<file path="config.mk">
export PLATFORM = asap7
export DESIGN_NAME = por_reset_sequencer
export DESIGN_NICKNAME = d
export VERILOG_FILES = /design/src/rtl/por_reset_sequencer_pkg.sv /design/src/rtl/por_reset_sequencer_sync_chain.sv /design/src/rtl/por_reset_sequencer.sv
export SDC_FILE = /design/constraint.sdc
export NUM_CORES = 1
export LEC_CHECK = 0
export ABC_AREA = 1
export BUFFER_PORTS_ARGS = -buffer_cell BUFx2_ASAP7_75t_R
export CORE_MARGIN = 0.5
export CORE_UTILIZATION = 54
export CORNER = WC
export CTS_CLUSTER_DIAMETER = 5
export CTS_CLUSTER_SIZE = 8
export DETAILED_ROUTE_END_ITERATION = 8
export GPL_TIMING_DRIVEN = 0
export PLACE_DENSITY_LB_ADDON = 0.15
export SYNTH_ARGS = -nofsm -noshare
export SYNTH_HDL_FRONTEND = slang
export SYNTH_SLANG_ARGS = --single-unit
export TNS_END_PERCENT = 5
</file>
<file path="constraint.sdc">
# times in ps, capacitances in fF
create_clock -name clock -period 395 [get_ports clock]
set_clock_uncertainty 20 [all_clocks]
set_input_delay 59.25 -clock clock [delete_from_list [all_inputs] [get_ports clock]]
set_output_delay 59.25 -clock clock [all_outputs]
set_load 1 [all_outputs]
</file>
<file path="src/rtl/por_reset_sequencer_pkg.sv">
// Shared state encodings and constants for the POR reset sequencer.
// Imported by the sequencer top level.
package por_reset_sequencer_pkg;

    typedef enum logic [2:0] {
        ST_HOLD    = 3'd0,
        ST_FILTER  = 3'd1,
        ST_RELEASE = 3'd2,
        ST_RUN     = 3'd3,
        ST_SWRST   = 3'd4
    } seq_state_e;

    localparam logic [7:0] GLITCH_MAX = 8'd255;

    function automatic logic [7:0] sat_inc(input logic [7:0] v);
        return (v == GLITCH_MAX) ? v : v + 8'd1;
    endfunction

endpackage

</file>
<file path="src/rtl/por_reset_sequencer_sync_chain.sv">
// Flop chain bringing the asynchronous POR level into the clock domain.
// Cleared synchronously so a block reset forces a full refill.
module por_sync_chain #(
    parameter int unsigned STAGES = 2
) (
    input  logic clock,
    input  logic reset,
    input  logic async_i,
    output logic sync_o
);

    logic [STAGES-1:0] sync_q;

    always_ff @(posedge clock) begin
        if (reset) begin
            sync_q <= '0;
        end else begin
            sync_q <= {sync_q[STAGES-2:0], async_i};
        end
    end

    assign sync_o = sync_q[STAGES-1];

endmodule

</file>
<file path="src/rtl/por_reset_sequencer.sv">
// Filters the synchronized POR level and releases domain resets in order.
// Also handles warm resets and counts aborted filter windows.
module por_reset_sequencer
    import por_reset_sequencer_pkg::*;
#(
    parameter int unsigned SYNC_STAGES   = 2,
    parameter int unsigned FILTER_CYCLES = 16,
    parameter int unsigned STAGE_DELAY   = 8,
    parameter int unsigned NUM_DOMAINS   = 3
) (
    input  logic                   clock,
    input  logic                   reset,
    input  logic                   porb_l,
    input  logic                   sw_reset_req,
    output logic [NUM_DOMAINS-1:0] rst_out,
    output logic                   por_done,
    output logic [2:0]             seq_state,
    output logic [7:0]             glitch_cnt
);

    logic                   pgood;
    seq_state_e             state_q, state_d;
    logic [7:0]             cnt_q, cnt_d;
    logic [2:0]             dom_q, dom_d;
    logic [NUM_DOMAINS-1:0] rst_q, rst_d;
    logic                   done_q, done_d;
    logic [7:0]             glitch_q, glitch_d;

    por_sync_chain #(
        .STAGES (SYNC_STAGES)
    ) u_sync (
        .clock   (clock),
        .reset   (reset),
        .async_i (porb_l),
        .sync_o  (pgood)
    );

    always_comb begin
        state_d  = state_q;
        cnt_d    = cnt_q;
        dom_d    = dom_q;
        rst_d    = rst_q;
        done_d   = done_q;
        glitch_d = glitch_q;
        if (!pgood && state_q inside {ST_RELEASE, ST_RUN, ST_SWRST}) begin
            // Brown-out: drop everything but do not count it as a glitch
            state_d = ST_HOLD;
            cnt_d   = '0;
            rst_d   = '1;
            done_d  = 1'b0;
        end else if (sw_reset_req && state_q inside {ST_RELEASE, ST_RUN}) begin
            state_d = ST_SWRST;
            cnt_d   = 8'd1;
            rst_d   = '1;
            done_d  = 1'b0;
        end else begin
            unique case (state_q)
                ST_HOLD: begin
                    rst_d  = '1;
                    done_d = 1'b0;
                    if (pgood) begin
                        state_d = ST_FILTER;
                        cnt_d   = 8'd1;
                    end
                end
                ST_FILTER: begin
                    if (!pgood) begin
                        state_d  = ST_HOLD;
                        cnt_d    = '0;
                        glitch_d = sat_inc(glitch_q);
                    end else if (cnt_q == 8'(FILTER_CYCLES)) begin
                        state_d = ST_RELEASE;
                        dom_d   = '0;
                        cnt_d   = 8'd1;
                    end else begin
                        cnt_d = cnt_q + 8'd1;
                    end
                end
                ST_RELEASE: begin
                    if (cnt_q == 8'(STAGE_DELAY)) begin
                        for (int i = 0; i < NUM_DOMAINS; i++) begin
                            if (dom_q == 3'(i)) rst_d[i] = 1'b0;
                        end
                        cnt_d = 8'd1;
                        if (dom_q == 3'(NUM_DOMAINS - 1)) begin
                            state_d = ST_RUN;
                            done_d  = 1'b1;
                        end else begin
                            dom_d = dom_q + 3'd1;
                        end
                    end else begin
                        cnt_d = cnt_q + 8'd1;
                    end
                end
                ST_RUN: begin
                    rst_d  = '0;
                    done_d = 1'b1;
                end
                ST_SWRST: begin
                    rst_d  = '1;
                    done_d = 1'b0;
                    if (cnt_q == 8'(STAGE_DELAY)) begin
                        state_d = ST_RELEASE;
                        dom_d   = '0;
                        cnt_d   = 8'd1;
                    end else begin
                        cnt_d = cnt_q + 8'd1;
                    end
                end
                default: begin
                    state_d = ST_HOLD;
                    cnt_d   = '0;
                    rst_d   = '1;
                    done_d  = 1'b0;
                end
            endcase
        end
    end

    always_ff @(posedge clock) begin
        if (reset) begin
            state_q  <= ST_HOLD;
            cnt_q    <= '0;
            dom_q    <= '0;
            rst_q    <= '1;
            done_q   <= 1'b0;
            glitch_q <= '0;
        end else begin
            state_q  <= state_d;
            cnt_q    <= cnt_d;
            dom_q    <= dom_d;
            rst_q    <= rst_d;
            done_q   <= done_d;
            glitch_q <= glitch_d;
        end
    end

    assign rst_out    = rst_q;
    assign por_done   = done_q;
    assign seq_state  = state_q;
    assign glitch_cnt = glitch_q;

endmodule

</file>
==> summary.txt, run 1 <==
post-synthesis cell type count -> 28
CP delay by family, top -> simple AND/OR/NAND/NOR gates
total track usage -> 9.19%
drc violations -> 0
Slew @ Worst Pin -> 110 ps
arrival time worst endpoint -> 457 ps
Clk pwr share -> 14.4%
Avg Synthesized Cell Area -> 0.121 sq um
CTS tree -> done
H-tree lvl count -> 1
area grow syn2layout -> 21.3%
first-pass GRT wire length -> 812 um
Final min period -> 420 ps
Mapped Area -> 29.5 sq um
Hold Path Class -> in2reg
RSZ-0062 raised after global routing -> yes
design area -> 35.8 sq um
Comb power frac -> 43.1%
CTS clock-pin slew for the worst setup and hold paths -> 69 ps
Cell Pwr Density -> 4920 nW/um^2
Core Rows -> 27
worst path bufs/invs -> 2
commonest cells after routing, fill and taps aside -> BUFx2, NOR2x1, NAND2x1
Chip Width -> 8.39 um
routability cong. -> 0.513
Core Area -> 53.5 sq um
register share of total power -> 42.5%
Crit path required time -> 433 ps
syn nets -> 248
initial core utilization -> 55.1%
xor/xnor cell area share of the yosys netlist -> 2.72%
final setup TNS -> -321 ps
Final Hold Viols -> 0
vias in the first global route -> 1946
final core utilization -> 66.8%
Placed Area -> 32.4 sq um
I/O pin count -> 19
WL final -> 466 um
status -> finished, violations left
pre-CTS setup slack -> -66.8 ps
crit path cell chain -> BUFx12, NAND2x2, NOR2x1, AND2x2, NOR2x2, INVx3, NOR2x2, XOR2x2, NOR2x1
max_cap viols -> 0
slew margin rel. -> 65.6%
number of CTS-inserted buffers -> 3
Fmax -> 2380 MHz
die area -> 70.4 sq um
Post-synth ARST share -> 0%
Initial DRT Pass Iterations -> 3
routed vias -> 2027
Synth Instances -> 244
Hold WS -> 6.25 ps
largest net degree at the start of global routing -> 15
Clock Latency Late Sink -> 77 ps
final setup margin -> -24.7 ps
Net Switching -> 67.6 uW
post-synthesis compound-gate area fraction -> 22.9%
antenna cells -> 0
violated checks -> negative setup slack
slowest stage cell, crit path -> DFFHQNx1
Synth Register Bits -> 28
Slew Limit Fails -> 0
Clock Sinks -> 28
Root Buffer Master -> BUFx2
register area share after synthesis -> 27.7%
crit path launch type -> flop
Primary FF master, synth -> DFFHQNx1
fin nets -> 303
vias per cell -> 5.77
Synthesis Warnings -> 1
die height -> 8.39 um
Cell Int Power -> 108 uW
crit end category -> flop
CTS Buffer Depth -> 2
Antenna Nets Post-Route -> 0
critical path fanouts, max -> 4
setup violators final -> 24
most common cell after layout, fill and taps aside -> BUFx2
DR WL/cell -> 1.33 um
total grt overflow -> 0
Crit path largest cell delay -> 94 ps
crit share post-route -> 106%
worst vdd ir -> 1.40 mV
Net Sw Frac -> 38.5%
kind of critical path -> reg2reg
leakage -> 0.500 uW
IO buf count -> 17
largest family of logic cells by synthesized area -> simple AND/OR/NAND/NOR gates
fraction of final layout cells sized beyond drive strength 1 -> 37.0%
post-synthesis adder-cell area fraction -> 0%
Detailed Route Iter0 Violations -> 18
hpwl dp -> 349 um
post-synthesis simple-gate area fraction -> 37.1%
state kept, by name, indices dropped and copies added (netlist names):
register       count
cnt_q              8
glitch_cnt         8
rst_out            3
dom_q              3
por_done           1
u_sync.sync_q      2
seq_state          3
power by group through the flow:
stage | registers, uW | logic, uW | clock network (uW)
after floorplan | 78.0 | 57.3 | 0
after global placement | 78.4 | 64.7 | 0
after detailed placement | 78.4 | 65.0 | 0
after CTS | 74.8 | 73.6 | 25.8
after global routing | 75.1 | 79.2 | 27.2
final | 74.7 | 75.8 | 25.3
Yosys cell counts (3+ instances only):
library cell,number,area share (%)
NAND2x1,34,10
INVx2,5,0.99
AND3x1,3,0.89
BUFx2,3,0.74
NOR2x1,39,12
OA21x2,5,1.7
XOR2x2,5,2.7
NAND3x1,8,4.3
INVx1,29,4.3
DFFHQNx1,28,28
OAI21x1,18,7.1
AO21x1,7,2.1
NOR2x2,8,4.0
AND2x2,7,2.1
AOI21x1,25,9.9
INVx3,3,0.74
worst paths after layout:
| path | start | endpoint | slack [ps] | cells past startpoint |
|---|---|---|---|---|
| max | seq_state[1] | cnt_q[6] | -25 | 9 |
| max reg2reg | seq_state[1] | cnt_q[6] | -25 | 9 |
| min | porb_l | u_sync.sync_q[0] | 6 | 3 |
| min reg2reg | u_sync.sync_q[0] | u_sync.sync_q[1] | 51 | 1 |
layer usage:
metal | global-route usage, % | part of all wire [%] | up-vias | wire, um
M6 | 0 | 0 | 0 | 0
M4 | 1.51 | 4.3 | 13 | 20
M2 | 22.3 | 43 | 1082 | 202
M3 | 18.5 | 50 | 62 | 235
M1 | - | - | 870 | -
M5 | 2.20 | 1.7 | 0 | 8
M7 | 0 | 0 | - | 0
worst min-delay path, cell delays in order:
cell,delay (ps)
BUFx2,23
BUFx2,26
AND2x2,28
logic make-up after synthesis:
family / count (synthesis)
buffers and inverters: 45
AOI/OAI and AO/OA: 59
and+or+nand+nor: 107
xor gates and xnor gates: 5
DFF: 28
through the flow:
step	power, uW	cells
4_1_cts	174	346
2_1_floorplan	135	244
5_1_grt	181	351
3_5_place_dp	143	315
3_3_place_gp	143	315
6_report	176	351
final cells by class:
class | instances | area (sq um)
timing repair buffer | 50 | 3.88
tap | 54 | 1.57
sequential | 28 | 8.16
fill | 307 | 17.8
clock buffer | 3 | 0.219
multi-input combinational | 171 | 19.0
buffer | 6 | 0.744
inverter | 39 | 2.14
timing repair:
item	CTS	global route
setup buffers	26	5
setup endpoints to repair	25	25
resized for setup	12	5
endpoints found under the hold margin	7	0
hold buffers	2	0
pin swaps	16	12
No activity file was read; power rests on OpenSTA's default activity.
==> inputs of run 2 (changes only) <==
--- a/config.mk
+++ b/config.mk
@@ -7,6 +7,7 @@
 export LEC_CHECK = 0
 export ABC_AREA = 1
 export BUFFER_PORTS_ARGS = -buffer_cell BUFx2_ASAP7_75t_R
+export CORE_ASPECT_RATIO = 1.1
 export CORE_MARGIN = 0.5
 export CORE_UTILIZATION = 54
 export CORNER = WC
==> run 2 against run 1 <==
  * The flow still finishes with violations (negative setup slack)
  * Core utilization is 0.53 points higher
  * Final cell count is the same
  * Sequential power about the same
  * Highest routed layer unchanged
  * Critical path type unchanged
  * Die area about the same
  * Combinational power decreased by 2.9%
  * Worst hold slack improved by 4.8 ps
  * Count of clock-buffer cells in the layout unchanged
  * Clock power about the same
  * Flip-flop and latch count unchanged
  * Final area fell by 0.86%
  * First-iteration DRC count shrank 33%
==> summary.txt, run 2 (synthesis results as in run 1) <==
Chip Width -> 8.05 um (-4.1%)
Core Rows -> 28 (+3.7%)
Fillers -> 294 (-4.2%)
Final Hold Viols -> 0 (unchanged)
IO buf count -> 17 (unchanged)
Multi-input gate area -> 19.0 sq um (-0.38%)
DR WL/cell -> 1.30 um (-1.9%)
WL final -> 457 um (-1.9%)
status -> finished, violations left
Cell Pwr Density -> 4900 nW/um^2 (-0.23%)
antenna cells -> 0 (unchanged)
Reg-to-Reg Start -> seq_state[1]
Clock Latency Late Sink -> 77 ps (about the same)
Placed Cells -> 317 (+0.63%)
Comb power frac -> 42.3% (-0.8 points)
Root Buffer Master -> BUFx2
hpwl dp -> 344 um (-1.5%)
total grt overflow -> 0 (unchanged)
crit path launch type -> flop
violated checks -> negative setup slack
Clk pwr share -> 14.6% (+0.2 points)
crit share post-route -> 106% (about the same)
Crit path required time -> 432 ps (about the same)
slowest stage cell, crit path -> DFFHQNx1
Crit path largest cell delay -> 94 ps (about the same)
Net Switching -> 67.0 uW (-0.86%)
vias in the first global route -> 1918 (-1.4%)
leakage -> 0.492 uW (-1.5%)
crit end category -> flop
Initial DRT Pass Iterations -> 2 (-1)
largest net degree at the start of global routing -> 15 (unchanged)
hold depth -> 3 (unchanged)
RSZ-0062 raised after global routing -> yes
first-pass GRT wire length -> 790 um (-2.7%)
CTS Buffer Depth -> 2 (unchanged)
total track usage -> 8.61% (-0.58 points)
Worst R2R Setup Slack -> -25 ps (about the same)
design area -> 35.5 sq um (-0.86%)
fraction of final layout cells sized beyond drive strength 1 -> 36.6% (-0.43 points)
Core Area -> 52.7 sq um (-1.6%)
commonest cells after routing, fill and taps aside -> BUFx2, NOR2x1, NAND2x1
CTS tree -> done
Final min period -> 420 ps (+0.269 ps)
Placed Area -> 32.4 sq um (+0.18%)
initial core utilization -> 56.0% (+0.92 points)
Reg area -> 8.16 sq um (unchanged)
Clock Sinks -> 28 (unchanged)
most common cell after layout, fill and taps aside -> BUFx2
I/O pin count -> 19 (unchanged)
H-tree lvl count -> 1 (unchanged)
routed vias -> 1992 (-1.7%)
Detailed Route Iter0 Violations -> 12 (-6)
crit path cell chain -> BUFx12, NAND2x2, NOR2x1, AND2x2, NOR2x2, INVx3, NOR2x2, XOR2x2, NOR2x1
area grow syn2layout -> 20.2%
register share of total power -> 43.1% (+0.6 points)
vias per cell -> 5.68 (-1.7%)
die area -> 70.4 sq um (about the same)
HP Start -> reset
Slew @ Worst Pin -> 112 ps (+2.53 ps)
Antenna Nets Post-Route -> 0 (unchanged)
R2R depth -> 9 (unchanged)
drc violations -> 0 (unchanged)
FF-to-FF End -> cnt_q[6]
arrival time worst endpoint -> 457 ps (about the same)
max_cap viols -> 0 (unchanged)
slew margin rel. -> 64.9% (-0.79 points)
Fmax -> 2380 MHz (about the same)
Net Sw Frac -> 38.5% (+0.088 points)
CTS clock-pin slew for the worst setup and hold paths -> 71 ps (+2 ps)
fin nets -> 301 (-0.66%)
Cell Int Power -> 106 uW (-1.2%)
kind of critical path -> reg2reg
die height -> 8.75 um (+4.3%)
non-filler cells, final -> 351 (unchanged)
Slew Limit Fails -> 0 (unchanged)
Setup crit start -> seq_state[1]
setup violators final -> 21 (-13%)
final setup margin -> -25.0 ps (-0.269 ps)
critical path fanouts, max -> 5 (+1)
Hold EP -> glitch_cnt[2]
worst vdd ir -> 1.28 mV (-8.8%)
number of CTS-inserted buffers -> 3 (unchanged)
routability cong. -> 0.513 (about the same)
Hold Path Class -> in2reg
## run 2: metal layers
metal	routed length, um	share of wire [%]	global-route usage, %
M6	0	0	0
M3	236	52	18.1
M2	184	40	19.2
M5	10	2.2	2.52
M7	0	0	0
M4	25	5.5	1.68
## run 2: layout make-up
cell class	instances	share of cell area (%)
Multi-Input combinational cell	171	53.5
Sequential cell	28	23.0
Timing Repair Buffer	48	10.2
Inverter	39	6.00
Tap cell	56	4.61
Buffer	6	2.10
Clock buffer	3	0.617
## run 2: per-stage QoR
step	utilization (%)	setup TNS, ps	total power (uW)	hold WS (ps)	worst slack (ps)
final	67.3	-299	174	11.0	-25.0
after global routing	67.3	-650	180	8.83	-40.0
after CTS	66.7	-321	174	4.49	-25.2
after detailed placement	61.6	-795	143	52.7	-65.3
after global placement	61.6	-806	143	52.6	-64.5
after floorplan	-	-259	135	50.2	-36.3
## run 2: repair_timing
item / CTS / global route
pin swaps: 20 / 8
endpoints found under the setup margin: 24 / 25
hold endpoints to repair: 7 / 1
resized for setup: 11 / 4
setup buffers: 26 / 2
hold buffers: 2 / 1
## run 2: power by group through the flow
| stage | clock (uW) | sequential, uW | combinational [uW] |
|---|---|---|---|
| final | 25.4 | 74.9 | 73.6 |
| after floorplan | 0 | 78.0 | 57.3 |
| after detailed placement | 0 | 78.4 | 64.7 |
| after CTS | 25.8 | 74.9 | 73.4 |
| after global placement | 0 | 78.4 | 64.6 |
| after global routing | 27.5 | 75.2 | 77.0 |
## run 2: how the worst max path moves through the flow
stage | slack [ps] | cells past startpoint | to
after detailed placement | -65 | 9 | glitch_cnt[0]
after global routing | -40 | 9 | cnt_q[6]
after global placement | -65 | 9 | glitch_cnt[0]
after CTS | -25 | 10 | seq_state[0]
final | -25 | 9 | cnt_q[6]
after floorplan | -36 | 9 | glitch_cnt[0]
## run 2: worst max-delay path, delay by kind of cell, from the launching register on
family	cells	cell delay, ps
flip-flops	1	94
XOR/XNOR	1	48
AND/OR/NAND/NOR	6	161
buffers and inverters	2	74
==> inputs of run 3 (changes only) <==
--- a/config.mk
+++ b/config.mk
@@ -11,12 +11,14 @@
 export CORE_MARGIN = 0.5
 export CORE_UTILIZATION = 54
 export CORNER = WC
-export CTS_CLUSTER_DIAMETER = 5
+export CTS_CLUSTER_DIAMETER = 20
 export CTS_CLUSTER_SIZE = 8
 export DETAILED_ROUTE_END_ITERATION = 8
 export GPL_TIMING_DRIVEN = 0
 export PLACE_DENSITY_LB_ADDON = 0.15
 export SYNTH_ARGS = -nofsm -noshare
 export SYNTH_HDL_FRONTEND = slang
+export SYNTH_HIERARCHICAL = 1
+export SYNTH_MINIMUM_KEEP_SIZE = 0
 export SYNTH_SLANG_ARGS = --single-unit
 export TNS_END_PERCENT = 5
==> run 3 against run 2 <==
  * Via count up 1.5%
  * Worst setup slack improved by 0.61 ps
  * Routed wire length increased by 0.66%
  * Critical endpoint is now dom_q[0]
  * Die area fell by 1.5%
  * The flow still finishes with violations (negative setup slack)
  * Critical path type unchanged
==> summary.txt, run 3 <==
status -> finished, violations left
violated checks -> negative setup slack
area grow syn2layout -> 22.1%
Synth Register Bits -> 28 (unchanged)
Chip Width -> 7.99 um (-0.76%)
Core Area -> 52.3 sq um (-0.78%)
Root Buffer Master -> BUFx2
Slew Limit Fails -> 0 (unchanged)
kind of critical path -> reg2reg
most common cell after layout, fill and taps aside -> BUFx2
drc violations -> 0 (unchanged)
antenna cells -> 0 (unchanged)
DR WL/cell -> 1.29 um (-0.76%)
setup violators final -> 21 (unchanged)
total grt overflow -> 0 (unchanged)
Yosys top cell by area -> DFFHQNx1
Primary FF master, synth -> DFFHQNx1
Fmax -> 2380 MHz (+0.15%)
crit path launch type -> flop
Final min period -> 419 ps (-0.615 ps)
post-synthesis simple-gate area fraction -> 39.1% (+2.1 points)
post-synthesis compound-gate area fraction -> 19.2% (-3.7 points)
fraction of final layout cells sized beyond drive strength 1 -> 37.7% (+1.1 points)
initial core utilization -> 55.5% (-0.54 points)
CTS clock-pin slew for the worst setup and hold paths -> 75 ps (+4 ps)
Hold Path Class -> in2reg
Mapped Area -> 29.0 sq um (-1.7%)
Detailed Route Iter0 Violations -> 20 (+8)
Core Rows -> 28 (unchanged)
non-filler cells, final -> 356 (+1.4%)
routed vias -> 2021 (+1.5%)
WL final -> 460 um (+0.66%)
leakage -> 0.472 uW (-4.1%)
xor/xnor cell area share of the yosys netlist -> 4.43% (+1.7 points)
share of the synthesized area in the top cell type -> 28.2% (+0.49 points)
max_cap viols -> 0 (unchanged)
fin nets -> 305 (+1.3%)
Crit path required time -> 431 ps (about the same)
crit share post-route -> 106% (-0.16 points)
crit path cell chain -> BUFx3, NAND2x1, NOR2x2, INVx1, NAND2x1, NOR2x1, NOR2x2, INVx2, OAI21x1, AOI21x1
IO buf count -> 18 (+1)
commonest cells after routing, fill and taps aside -> BUFx2, INVx1, NAND2x1, NOR2x1, DFFHQNx1
total track usage -> 8.80% (+0.19 points)
arrival time worst endpoint -> 456 ps (-2 ps)
first-pass GRT wire length -> 803 um (+1.6%)
routability cong. -> 0.506 (-1.4%)
Final Hold Viols -> 0 (unchanged)
final core utilization -> 67.7% (+0.41 points)
hold depth -> 4 (+1)
H-tree lvl count -> 1 (unchanged)
post-synthesis adder-cell area fraction -> 0% (unchanged)
slowest stage cell, crit path -> DFFHQNx1
Placed Area -> 31.9 sq um (-1.5%)
hpwl dp -> 338 um (-1.8%)
most common cell in the netlist -> NOR2x1
worst vdd ir -> 2.33 mV (+82%)
R2R depth -> 10 (+1)
Synthesis Warnings -> 33 (+32)
Post-synth ARST share -> 0% (unchanged)
Clock Sinks -> 28 (unchanged)
Clock Latency Late Sink -> 79 ps (about the same)
largest net degree at the start of global routing -> 16 (+1)
Cell Pwr Density -> 8570 nW/um^2 (+75%)
Synth Instances -> 244 (unchanged)
RSZ-0062 raised after global routing -> yes
Initial DRT Pass Iterations -> 3 (+1)
top post-synthesis cells by area -> DFFHQNx1, NOR2x1, NAND2x1
slew margin rel. -> 69.6% (+4.7 points)
Antenna Nets Post-Route -> 0 (unchanged)
CTS tree -> done
vias in the first global route -> 1924 (+0.31%)
die height -> 8.68 um (-0.77%)
final setup margin -> -24.4 ps (+0.615 ps)
Placed Cells -> 318 (+0.32%)
final setup TNS -> -230 ps (+68.5 ps)
post-synthesis cell type count -> 28 (unchanged)
Avg Synthesized Cell Area -> 0.119 sq um (-1.7%)
number of CTS-inserted buffers -> 3 (unchanged)
vias per cell -> 5.68 (about the same)
critical path fanouts, max -> 4 (-1)
syn nets -> 248 (unchanged)
die area -> 69.3 sq um (-1.5%)
I/O pin count -> 19 (unchanged)
largest family of logic cells by synthesized area -> simple AND/OR/NAND/NOR gates
list of most frequent post-synthesis cells -> NOR2x1, INVx1, NAND2x1, DFFHQNx1, AOI21x1
Crit path largest cell delay -> 103 ps (+9 ps)
design area -> 35.4 sq um (-0.16%)
Hold WS -> 22.8 ps (+11.8 ps)
crit end category -> flop
register area share after synthesis -> 28.2% (+0.49 points)
Slew @ Worst Pin -> 97.4 ps (-15.1 ps)
CTS Buffer Depth -> 2 (unchanged)
[run 3: cells by family (layout without fill, tap and decap cells)]
family	after synthesis	after routing
buf+inv	48	104
compound gates	51	51
flops	28	28
xor+xnor	8	8
simple gates	109	109
[run 3: worst max-delay path, delay by kind of cell (launching register included)]
kind                   cells  cell delay, ps
AND/OR/NAND/NOR            5             145
flip-flops                 1             103
buffers and inverters      3              89
AO/OA/AOI/OAI              2              39
[run 3: final cells by class]
cell class / count / area (sq um)
clock buffer: 4 / 0.335
inverter: 45 / 2.29
fill: 299 / 16.9
multi-input combinational: 168 / 18.5
timing repair buffer: 52 / 4.11
tap: 56 / 1.63
sequential: 28 / 8.18
buffer: 3 / 0.365
[run 3: repair_timing]
action,in CTS,in global routing
setup buffers,28,0
hold endpoints to repair,3,1
setup endpoints to repair,24,24
gates resized for setup,7,4
pin swaps,14,5
hold buffers,5,1
[run 3: final timing paths]
kind	start	to	slack, ps
worst max-delay path	seq_state[0]	dom_q[0]	-24
worst max register to register	seq_state[0]	dom_q[0]	-24
worst min register to register	u_sync/sync_q[0]	u_sync/sync_q[1]	58
worst min-delay path	sw_reset_req	cnt_q[0]	23
[run 3: per-stage QoR]
| step | total power, uW | setup slack [ps] |
|---|---|---|
| 3_3_place_gp | 244 | -47.4 |
| 5_1_grt | 314 | -35.6 |
| 2_1_floorplan | 225 | -22.4 |
| 4_1_cts | 302 | -18.0 |
| 3_5_place_dp | 244 | -47.8 |
| 6_report | 303 | -24.4 |
[run 3: metal layers]
| layer | wire length (um) | global-route usage (%) |
|---|---|---|
| M3 | 241 | 18.7 |
| M4 | 18 | 1.64 |
| M5 | 11 | 2.60 |
| M2 | 188 | 19.5 |
| M7 | 0 | 0 |
| M6 | 0 | 0 |
[run 3: report_power, final]
group | internal [uW] | switching [uW] | total, uW | leakage (uW)
Combinational | 77.4 | 111 | 189 | 0.393
Clock | 9.76 | 19.8 | 29.6 | 0.00471
Sequential | 79.4 | 4.98 | 84.4 | 0.0746
Total | 167 | 136 | 303 | 0.472
